--- src/rtl/imem_loader.sv ---
// ---------------------------------------------------------------------------
// imem_loader
//
// Purpose:
//   Receives a byte stream through a valid/ready handshake and writes it into
//   instruction memory. The stream starts with a 16-bit big-endian word
//   count N. It is followed by N words, each sent MSB first. Words are written
//   sequentially from byte address 0. While a load is pending or in progress,
//   the processor is held in reset with its clock-enable low. It is released
//   once the final word has been written.
//
// Ports:
//   clk, rst            clock and asynchronous active-high reset
//   start               single-cycle pulse; begins a load from IDLE/RUN/ERR
//   in_data, in_valid   incoming stream byte and its valid flag
//   in_ready            loader accepts a byte this cycle
//   imem_we             one-cycle write strobe per assembled word
//   imem_addr           word-aligned byte address of the write
//   imem_wdata          assembled 32-bit instruction word
//   cpu_ce, cpu_rst     processor clock-enable / reset (running only in RUN)
//   busy, done, err     load in progress / load complete / load failed
// ---------------------------------------------------------------------------
module imem_loader #(
    parameter int DEPTH_WORDS = 256,
    parameter int ADDR_W      = 32,
    parameter int TIMEOUT_CYC = 100000
) (
    input  logic              clk,
    input  logic              rst,
    input  logic              start,
    input  logic [7:0]        in_data,
    input  logic              in_valid,
    output logic              in_ready,
    output logic              imem_we,
    output logic [ADDR_W-1:0] imem_addr,
    output logic [31:0]       imem_wdata,
    output logic              cpu_ce,
    output logic              cpu_rst,
    output logic              busy,
    output logic              done,
    output logic              err
);

    // word_idx needs one extra bit so that it can hold N == DEPTH_WORDS
    // without wrapping.
    localparam int WIDX_W = $clog2(DEPTH_WORDS) + 1;
    // The idle counter only ever holds values 0 .. TIMEOUT_CYC-1.
    localparam int IDLE_W = (TIMEOUT_CYC > 1) ? $clog2(TIMEOUT_CYC) : 1;
    localparam logic [IDLE_W-1:0] IDLE_LAST =
        IDLE_W'((TIMEOUT_CYC > 0) ? TIMEOUT_CYC - 1 : 0);
    localparam logic [16:0] DEPTH_N = 17'(DEPTH_WORDS);

    typedef enum logic [2:0] {
        S_IDLE   = 3'd0,
        S_HDR_HI = 3'd1,
        S_HDR_LO = 3'd2,
        S_DATA   = 3'd3,
        S_WRITE  = 3'd4,
        S_RUN    = 3'd5,
        S_ERR    = 3'd6
    } state_t;

    state_t              state_q, state_d;
    logic [7:0]          hdr_hi_q, hdr_hi_d;
    logic [15:0]         n_q, n_d;
    logic [23:0]         asm_q, asm_d;
    logic [1:0]          byte_idx_q, byte_idx_d;
    logic [WIDX_W-1:0]   word_idx_q, word_idx_d;
    logic [IDLE_W-1:0]   idle_q, idle_d;
    logic [ADDR_W-1:0]   addr_q, addr_d;
    logic [31:0]         wdata_q, wdata_d;

    logic                xfer;
    logic                timed_out;
    logic [15:0]         n_full;
    logic [WIDX_W-1:0]   word_next;

    // Outputs are decoded purely from the registered state, so in_ready has
    // no combinational dependence on in_valid.
    assign in_ready   = (state_q == S_HDR_HI) || (state_q == S_HDR_LO) ||
                        (state_q == S_DATA);
    assign imem_we    = (state_q == S_WRITE);
    assign imem_addr  = addr_q;
    assign imem_wdata = wdata_q;
    assign cpu_ce     = (state_q == S_RUN);
    assign cpu_rst    = (state_q != S_RUN);
    assign done       = (state_q == S_RUN);
    assign err        = (state_q == S_ERR);
    assign busy       = in_ready || (state_q == S_WRITE);

    assign xfer = in_valid && in_ready;

    always_ff @(posedge clk or posedge rst) begin
        if (rst) begin
            state_q    <= S_IDLE;
            hdr_hi_q   <= '0;
            n_q        <= '0;
            asm_q      <= '0;
            byte_idx_q <= '0;
            word_idx_q <= '0;
            idle_q     <= '0;
            addr_q     <= '0;
            wdata_q    <= '0;
        end else begin
            state_q    <= state_d;
            hdr_hi_q   <= hdr_hi_d;
            n_q        <= n_d;
            asm_q      <= asm_d;
            byte_idx_q <= byte_idx_d;
            word_idx_q <= word_idx_d;
            idle_q     <= idle_d;
            addr_q     <= addr_d;
            wdata_q    <= wdata_d;
        end
    end

    always_comb begin
        state_d    = state_q;
        hdr_hi_d   = hdr_hi_q;
        n_d        = n_q;
        asm_d      = asm_q;
        byte_idx_d = byte_idx_q;
        word_idx_d = word_idx_q;
        idle_d     = idle_q;
        addr_d     = addr_q;
        wdata_d    = wdata_q;
        timed_out  = 1'b0;
        n_full     = {hdr_hi_q, in_data};
        word_next  = word_idx_q + WIDX_W'(1);

        // Inter-byte timeout: counts stalled cycles in the byte-accepting
        // states. A transfer always wins over expiry.
        if (in_ready) begin
            if (xfer) begin
                idle_d = '0;
            end else if (TIMEOUT_CYC != 0) begin
                if (idle_q == IDLE_LAST) begin
                    timed_out = 1'b1;
                end else begin
                    idle_d = idle_q + IDLE_W'(1);
                end
            end
        end

        case (state_q)
            S_IDLE, S_RUN, S_ERR: begin
                if (start) begin
                    state_d = S_HDR_HI;
                    idle_d  = '0;
                end
            end
            S_HDR_HI: begin
                if (xfer) begin
                    hdr_hi_d = in_data;
                    state_d  = S_HDR_LO;
                end
            end
            S_HDR_LO: begin
                if (xfer) begin
                    n_d = n_full;
                    if ((n_full == 16'd0) || ({1'b0, n_full} > DEPTH_N)) begin
                        state_d = S_ERR;
                    end else begin
                        byte_idx_d = '0;
                        word_idx_d = '0;
                        state_d    = S_DATA;
                    end
                end
            end
            S_DATA: begin
                if (xfer) begin
                    asm_d      = {asm_q[15:0], in_data};
                    byte_idx_d = byte_idx_q + 2'd1;
                    if (byte_idx_q == 2'd3) begin
                        // Latch the write now so that address and data are
                        // stable registers for the whole WRITE cycle.
                        wdata_d = {asm_q, in_data};
                        addr_d  = ADDR_W'({word_idx_q, 2'b00});
                        state_d = S_WRITE;
                    end
                end
            end
            S_WRITE: begin
                word_idx_d = word_next;
                byte_idx_d = '0;
                if ({1'b0, n_q} == 17'(word_next)) begin
                    state_d = S_RUN;
                end else begin
                    state_d = S_DATA;
                end
            end
            default: begin
                state_d = S_IDLE;
            end
        endcase

        if (timed_out) begin
            state_d = S_ERR;
            idle_d  = '0;
        end
    end

endmodule

--- config.mk ---
export PLATFORM = ihp-sg13g2
export DESIGN_NAME = imem_loader
export DESIGN_NICKNAME = d
export VERILOG_FILES = /design/src/rtl/imem_loader.sv
export SDC_FILE = /design/constraint.sdc
export NUM_CORES = 1
export LEC_CHECK = 0
export BUFFER_PORTS_ARGS = -buffer_cell sg13g2_buf_4
export CAP_MARGIN = 40
export CORE_MARGIN = 25
export CORE_UTILIZATION = 55
export CTS_BUF_LIST = sg13g2_buf_8
export DETAILED_ROUTE_END_ITERATION = 7
export PLACE_DENSITY = 0.79
export SLEW_MARGIN = 40
export SYNTH_ARGS = -nofsm -noshare
export SYNTH_HDL_FRONTEND = slang
export SYNTH_SLANG_ARGS = --single-unit
--- constraint.sdc ---
create_clock -name clk -period 7 [get_ports clk]
set_input_delay 2.1 -clock clk [delete_from_list [all_inputs] [get_ports clk]]
set_output_delay 2.1 -clock clk [all_outputs]
set_load 0.005 [all_outputs]
After elaboration in Yosys (flattened, before gate mapping)

Cells that the tools add are included.

Register bits: 120
Bits of input ports: 12
Word-level logic and storage cells: 73

Add/subtract/negate cells: 3
Order comparisons: 1
Equality and inequality tests: 18
Multiplexer cells: 25
Reductions and logical operators: 17

Operator list:

| cell                                                | count |
|---|---|
| two-way mux 17 bit                                  | 6 |
| two-way mux 3 bit                                   | 8 |
| two-way mux 9 bit                                   | 2 |
| case mux 9 bit (2 select lines)                     | 1 |
| adder 17 x 1 -> 17 bit, second input constant       | 1 |
| == test 17 bit, second input constant               | 1 |
| == test 16 x 9 -> 1 bit                             | 1 |
| > comparator 16 x 9 -> 1 bit, second input constant | 1 |
| logical NOT 16 bit                                  | 1 |
| != test 3 bit, second input constant                | 5 |
| case mux 3 bit (5 select lines)                     | 1 |
| adder 9 x 1 -> 9 bit, second input constant         | 1 |
| == test 3 bit, second input constant                | 3 |
| == test 3 x 2 -> 1 bit, second input constant       | 2 |
| two-way mux 2 bit                                   | 3 |
| != test 2 bit, second input constant                | 3 |
| case mux 2 bit (3 select lines)                     | 1 |
| AND reduction 2 bit                                 | 3 |
| AND reduction 3 bit                                 | 2 |
| AND reduction 5 bit                                 | 1 |
| logical OR 1 bit                                    | 4 |
| AND reduction 4 bit                                 | 1 |
| == test 3 x 1 -> 1 bit, second input constant       | 1 |
| logical NOT 3 bit                                   | 1 |
| other kinds (8)                                     | 10 |

Logic depth before layout (Yosys ltp)

Gate-level depths: netlist (run 1).

Depth in word-level cells: 9
Gate-level depth with buffers: 9
Gate-level depth less buffers: 7

Least setup slack after synthesis (run 1)

Ideal clock, no wire load.

Path type: input to register
Start: input in_data[1]
End: register word_idx_q[8]
Library setup time: 0.119 ns
Arrival: 2.991 ns
Slack: 3.891 ns
Stages on the path: 7
Cell sequence: or4_1 > o21ai_1 > nand4_1 > a21o_1 > buf_8 > a21o_1 > a21o_1

Word-level cells in the longest chain between the ends: 4

Ends and longest elaborated chain:

| what                                                               | RTL line | source |
|---|---|---|
| start: declaration                                                 | 31       | `input logic [7:0] in_data,` |
| > comparator 16 x 9 -> 1 bit or logical NOT 16 bit (tied branches) | 161      | `if ((n_full == 16'd0) \|\| ({1'b0, n_full} > DEPTH_N)) begin` |
| logical OR 1 bit *                                                 | 161      |  |
| != test 2 bit (no line) *                                          | --       |  |
| AND reduction 3 bit (no line) *                                    | --       |  |
| end signal: assignment                                             | 110      | `word_idx_q <= word_idx_d;` |
| end: declaration                                                   | 68       | `logic [WIDX_W-1:0] word_idx_q, word_idx_d;` |

Every way passes the cells marked *; elsewhere a longest branch is shown, timed or not.
A chain may end at the register's enable or synchronous reset.

Worst setup path after layout (run 1)

Start: register state_q[0]
End: output imem_we

Word-level cells in the longest chain between the ends: 1

Ends and longest elaborated chain:

| what                     | RTL line | source |
|---|---|---|
| start: declaration       | 63       | `state_t state_q, state_d;` |
| start signal: assignment | 105      | `state_q <= state_d;` |
| == test 3 bit            | 82       | `assign imem_we = (state_q == S_WRITE);` |
| end: declaration         | 34       | `output logic imem_we,` |

No other way between the ends.

==> results of run 1 <==
## cell families after synthesis
| kind of cell | Yosys count | share of synthesized area |
|---|---|---|
| AOI/OAI and AO/OA | 48 | 0.0469 |
| and+or+nand+nor | 140 | 0.132 |
| xor gates and xnor gates | 25 | 0.0350 |
| buffers and inverters | 69 | 0.0623 |
| muxes | 89 | 0.156 |
| other | 1 | 0.000700 |
| DFF | 120 | 0.567 |
## synth_stat cells, types with 6 or more instances
master    count  share of area
and4_1        6         0.0084
a21o_1        8         0.0098
nand3_1      12          0.011
nor3_1       11         0.0096
xor2_1       15          0.021
buf_2        14          0.012
dfrbpq_1    120           0.57
buf_4         6         0.0084
xnor2_1      10          0.014
nand2b_1      8         0.0070
o21ai_1      16          0.014
inv_1        12         0.0063
nand2_1      17          0.012
nand4_1      10          0.011
buf_1        31          0.022
buf_8         6          0.014
nor2_1       31          0.022
a21oi_1      18          0.016
mux2_1       87           0.15
or2_1         8         0.0070
## registers in the layout, summed over array words and instances (netlist names)
name,cells
imem_wdata,32
asm_q,24
idle_q,17
n_q,16
imem_addr,9
word_idx_q,9
hdr_hi_q,8
state_q,3
byte_idx_q,2
## per-stage QoR
stage | hold slack [ps] | cell area, µm² | setup WS, ps | instances | util
4_1_cts | 316 | 12300 | 3630 | 614 | 0.679
3_5_place_dp | 309 | 11100 | 3310 | 557 | 0.613
3_3_place_gp | 308 | 11100 | 3410 | 557 | 0.613
5_1_grt | 325 | 12300 | 3510 | 614 | 0.679
6_report | 313 | 12300 | 3640 | 614 | 0.679
2_1_floorplan | 299 | 10500 | 2640 | 514 | -
## power groups by stage
| stage | clock, mW | combinational (mW) | sequential (mW) |
|---|---|---|---|
| 5_1_grt | 0.799 | 0.528 | 1.37 |
| 4_1_cts | 0.763 | 0.483 | 1.35 |
| 3_5_place_dp | 0 | 0.475 | 1.35 |
| 6_report | 0.757 | 0.480 | 1.35 |
| 3_3_place_gp | 0 | 0.459 | 1.35 |
| 2_1_floorplan | 0 | 0.346 | 1.31 |
## worst min-delay path by stage
stage / startpoint / endpoint / depth (start not counted)
after floorplan: n_q[15] / n_q[15] / 1
after global placement: asm_q[23] / imem_wdata[31] / 1
after detailed placement: asm_q[23] / imem_wdata[31] / 1
after CTS: asm_q[23] / imem_wdata[31] / 1
after global routing: asm_q[21] / imem_wdata[29] / 1
final: asm_q[21] / imem_wdata[29] / 1
## layout by cell type (no fill, tap or decap), types with 2 or more instances in the layout
cell type / netlist / final
nor2_2: 3 / 3
or2_1: 8 / 8
nor2b_2: 3 / 3
nand3_1: 12 / 12
mux2_2: 2 / 2
buf_1: 31 / 41
a22oi_1: 3 / 3
xnor2_1: 10 / 10
nand4_1: 10 / 10
nor3_1: 11 / 11
dfrbpq_1: 120 / 120
or3_1: 2 / 2
and4_1: 6 / 6
buf_4: 6 / 59
nor4_1: 5 / 5
buf_8: 6 / 49
o21ai_1: 16 / 16
xor2_1: 15 / 15
tielo: 1 / 23
a21o_1: 8 / 8
a221oi_1: 3 / 3
nand3b_1: 2 / 2
and3_1: 3 / 3
a21oi_1: 18 / 18
mux2_1: 87 / 87
nand2b_1: 8 / 8
or4_1: 4 / 4
nor2b_1: 5 / 5
nand2_1: 17 / 17
and2_1: 3 / 3
nor4_2: 3 / 3
inv_1: 12 / 20
nand2_2: 2 / 2
nor2_1: 31 / 31
## final cells by class
class / instances / area (µm²)
Sequential cell: 120 / 5880
Inverter: 12 / 65.3
Multi-Input combinational cell: 302 / 3830
Clock buffer: 49 / 1160
Timing Repair Buffer: 100 / 1150
Tie cell: 23 / 167
Fill cell: 777 / 5800
Clock inverter: 8 / 43.5
## per-layer routing
metal | part of all wire | wire length [µm] | up-vias | global-route usage
Metal1 | - | - | 2012 | -
Metal2 | 0.56 | 10300 | 1776 | 0.185
Metal3 | 0.42 | 7810 | 71 | 0.108
Metal4 | 0.018 | 330 | 0 | 0
Metal5 | 0 | 0 | - | 0
==> flow_summary_export.csv, run 1 <==
group,metric,value,unit
yosys,syn-cell-area,0.0104,mm²
grt,first_global_vias,4105,
die,row_count,35,
sta,slew_headroom,0.851,
routing,drt_iter0_drc,264,
setup_path,cpPeakStageDelay,230,ps
clock_network,cts_made_buffers,49,
yosys,synth-seq-cells,120,
grt,grtUsageTotal,0.0712,
place,portBuffers,59,
sta,tightest_slew,374,ps
setup_path,cpLargestDelayFamily,"buffers and inverters",
yosys,synth_ff_type,"dfrbpq_1",
final_layout,area_delta_synth_final,18.6,%
power,ir_drop,1.98,mV
setup_path,reg2reg_slack,5070,ps
clock_network,htree_levels,5,
sta,hold_viol,0,
clock_network,cts_buffer_depth,3,
final_layout,drive_gt1_frac,0.200,
setup_path,critPathKind,"flop to output pin",
place,dp_hpwl,13400,µm
setup_path,reg2reg_from,"state_q[1]",
die,initial_core_util,0.573,
sta,rsz0062_at_grt,"no",
grt,grt_max_degree,17,
yosys,syn_avg_cell_area,21.1,µm²
run,max_cap_viol_count,0,
routing,vias,3859,
routing,drtPass1Iterations,4,
clock_network,clock_sinks,120,
setup_path,crit_path_frequent_cell,"inv_1",
routing,postRouteAntennaNets,0,
setup_path,slowest_stage,"dfrbpq_1",
routing,vias_per_cell,6.29,
setup_path,path_depth,5,
die,die_h,187,µm
routing,drt-total-wl,18400,µm
run_status,violations,"max-fanout violations",
clock_network,insertion_delay,290,ps
clock_network,cts_root_buffer,"buf_8",
clock_network,cts_setup_buffers,0,
setup_path,crit_chain,"buf_1 -> inv_1 -> nand2_2 -> inv_1 -> buf_4",
power,cellPowerDensity,210,mW/mm²
setup_path,crit_path_end_kind,"output pin",
die,ios,83,
sta,drv_fanout,1,
power,power,2.59,mW
setup_path,critPathCapture,"imem_we",
die,fp.dieArea,0.0351,mm²
sta,final_max_slew_viol_count,0,
final_layout,nets,620,
sta,setup_violations,0,
power,intPower,2.02,mW
yosys,synth.distinct_cells,37,
grt,grt-ovfl-total,0,
setup_path,crit_arrival,1260,ps
power,seq_power_share,0.522,
clock_network,path_clk_slew,30,ps
routing,drc,0,
grt,grt_first_pass_wirelength,29300,µm
sta,max_freq,297,MHz
setup_path,crit_start,"state_q[0]",
die,die_w,187,µm
final_layout,diodes,0,
power,p_clk_frac,0.293,
setup_path,cp_num_buf_inv,4,
yosys,syn-instance-count,492,
yosys,yosysSeqAreaShare,0.567,
sta,post-route-min-period,3360,ps
run_status,outcome,"finished with violations",
power,p_switching,0.561,mW
die,nWellTaps,0,
clock_network,ctsResizeCount,0,
yosys,yosysWarnings,1,
sta,fin_crit_sh,0.481,
setup_path,critPathLaunchType,"flop",
clock_network,hold_buffers,0,
power,p_comb_frac,0.186,
setup_path,cp.required,4900,ps
worst_hold_path,worstHoldPathType,"flop to flop",
place,gp_congestion,0.500,
routing,detail_route.wl_per_cell,30.0,µm
setup_path,reg2reg_to,"imem_wdata[8]",
sta,tns,0,ps
sta,skew,6.39,ps
power,swShare,0.217,
clock_network,cts_tree,"built",
setup_path,rr_worst_depth,7,
grt,grt_antenna_before_repair,0,
power,power_leakage,462,nW
setup_path,cp_max_fo,8,
die,core,0.0181,mm²
No activity file was read; power rests on OpenSTA's default activity.
==> run 2: changes to the inputs <==
==> constraint.sdc (replaced) <==
create_clock -name clk -period 3.4 [get_ports clk]
set_input_delay 1.02 -clock clk [delete_from_list [all_inputs] [get_ports clk]]
set_output_delay 1.02 -clock clk [all_outputs]
set_load 0.005 [all_outputs]
==> run 2 against run 1 <==
Compared with the run above: the flow still finishes with violations (max-fanout violations); clock skew increased by 1.3 ps; count of clock-buffer cells in the layout unchanged; utilization increased by 0.13 points; register-to-register slack got worse by 3300 ps; critical path type unchanged; largest power group unchanged.
==> flow_summary_export.csv, run 2 (synthesis results as in run 1) <==
group,metric,value,unit
run_status,outcome,"finished with violations",
run_status,violations,"max-fanout violations",
grt,grt_antenna_before_repair,0,
die,row_count,35,
final_layout,drive_gt1_frac,0.201,
sta,fin_crit_sh,0.675,
clock_network,clock_sinks,120,
power,ir_drop,5.34,mV
final_layout,finalNonFillerCells,617,
sta,tightest_slew,515,ps
sta,drv_fanout,1,
sta,hold_viol,0,
sta,rsz0062_at_grt,"no",
final_layout,most-common-layout-cells,"dfrbpq_1 (120), mux2_1 (87), buf_4 (59)",
setup_path,cpPeakStageDelay,270,ps
die,die_w,187,µm
worst_hold_path,hold_depth,1,
worst_hold_path,worstHoldEndpoint,"imem_addr[3]",
routing,drt-total-wl,18000,µm
setup_path,slowest_stage,"dfrbpq_1",
routing,drtPass1Iterations,4,
setup_path,critPathLaunchType,"flop",
setup_path,reg2reg_slack,1770,ps
setup_path,crit_path_end_kind,"output pin",
setup_path,rr_worst_depth,6,
worst_hold_path,worstHoldPathType,"flop to flop",
die,core,0.0181,mm²
final_layout,nets,623,
clock_network,cts_root_buffer,"buf_8",
clock_network,cts_setup_buffers,0,
die,fp.dieArea,0.0351,mm²
place,placedCellCount,560,
routing,postRouteAntennaNets,0,
clock_network,htree_levels,5,
die,nWellTaps,0,
sta,skew,7.71,ps
setup_path,crit_chain,"nor2b_2 -> nand2_2 -> inv_1 -> buf_4",
run,max_cap_viol_count,0,
grt,grt-ovfl-total,0,
place,gp_congestion,0.504,
clock_network,path_clk_slew,20,ps
routing,vias_per_cell,6.24,
clock_network,ctsResizeCount,0,
clock_network,cts_buffer_depth,3,
grt,grt_first_pass_wirelength,28700,µm
place,portBuffers,59,
routing,drt_iter0_drc,176,
sta,setup_violations,0,
clock_network,hold_buffers,0,
sta,max_freq,436,MHz
final_layout,final_common_cell,"dfrbpq_1",
worst_hold_path,hold_start,"word_idx_q[1]",
setup_path,critPathKind,"flop to output pin",
die,initial_core_util,0.573,
sta,holdWs,312,ps
sta,slew_headroom,0.795,
sta,post-route-min-period,2290,ps
routing,vias,3852,
die,die_h,187,µm
setup_path,crit_start,"state_q[2]",
grt,first_global_vias,4147,
power,cellPowerDensity,430,mW/mm²
grt,grtUsageTotal,0.0697,
grt,grt_max_degree,17,
setup_path,reg2reg_from,"state_q[1]",
clock_network,cts_tree,"built",
die,ios,83,
setup_path,cp.required,2380,ps
setup_path,cp_max_fo,8,
final_layout,largest_reg_flops,32,
routing,detail_route.wl_per_cell,29.1,µm
power,power_leakage,459,nW
clock_network,insertion_delay,290,ps
sta,final_max_slew_viol_count,0,
sta,tns,0,ps
setup_path,reg2reg_to,"asm_q[8]",
place,dp_hpwl,13400,µm
setup_path,crit_arrival,1270,ps
routing,drc,0,
clock_network,cts_made_buffers,49,
final_layout,diodes,0,
final_layout,area_delta_synth_final,18.9,%
run 2: metal layers:
metal   part of all wire  GRT usage  up-vias  wire length (µm)
Metal5                 0          0        -                 0
Metal4             0.017          0        0               297
Metal3              0.43      0.106       64              7640
Metal2              0.56      0.181     1767             10000
Metal1                 -          -     2021                 -
run 2: worst max path at each step:
stage          endpoint  cells after the start
6_report        imem_we                      4
5_1_grt         imem_we                      4
4_1_cts         imem_we                      4
3_5_place_dp   asm_q[8]                      7
3_3_place_gp     n_q[8]                      6
2_1_floorplan  asm_q[0]                      1
run 2: area by class of cell:
class | instances | area, µm²
flip-flops and latches | 120 | 5880
fillers | 800 | 5780
multi-input cells | 302 | 3830
repair buffers | 103 | 1180
clock buffers | 49 | 1160
tie cells | 23 | 167
inverters | 12 | 65.3
clock inverters | 8 | 43.5
run 2: metrics by stage:
stage          total power [mW]  worst slack, ps  utilization  cell area, µm²
2_1_floorplan              3.41              117            -           10500
3_3_place_gp               3.73             1040        0.614           11100
3_5_place_dp               3.77              982        0.614           11100
4_1_cts                    5.32             1100        0.681           12300
5_1_grt                    5.53              992        0.681           12300
6_report                   5.30             1110        0.681           12300
run 2: power breakdown:
part / switching (mW) / total [mW] / internal, mW
logic: 0.424 / 0.985 / 0.561
clock network: 0.480 / 1.54 / 1.06
registers: 0.228 / 2.77 / 2.55
run 2: worst max-delay path, delay by kind of cell, from the launching register on:
| family | cells | cell delay (ps) |
|---|---|---|
| flip-flops | 1 | 270 |
| buffers and inverters | 2 | 290 |
| AND/OR/NAND/NOR | 2 | 410 |
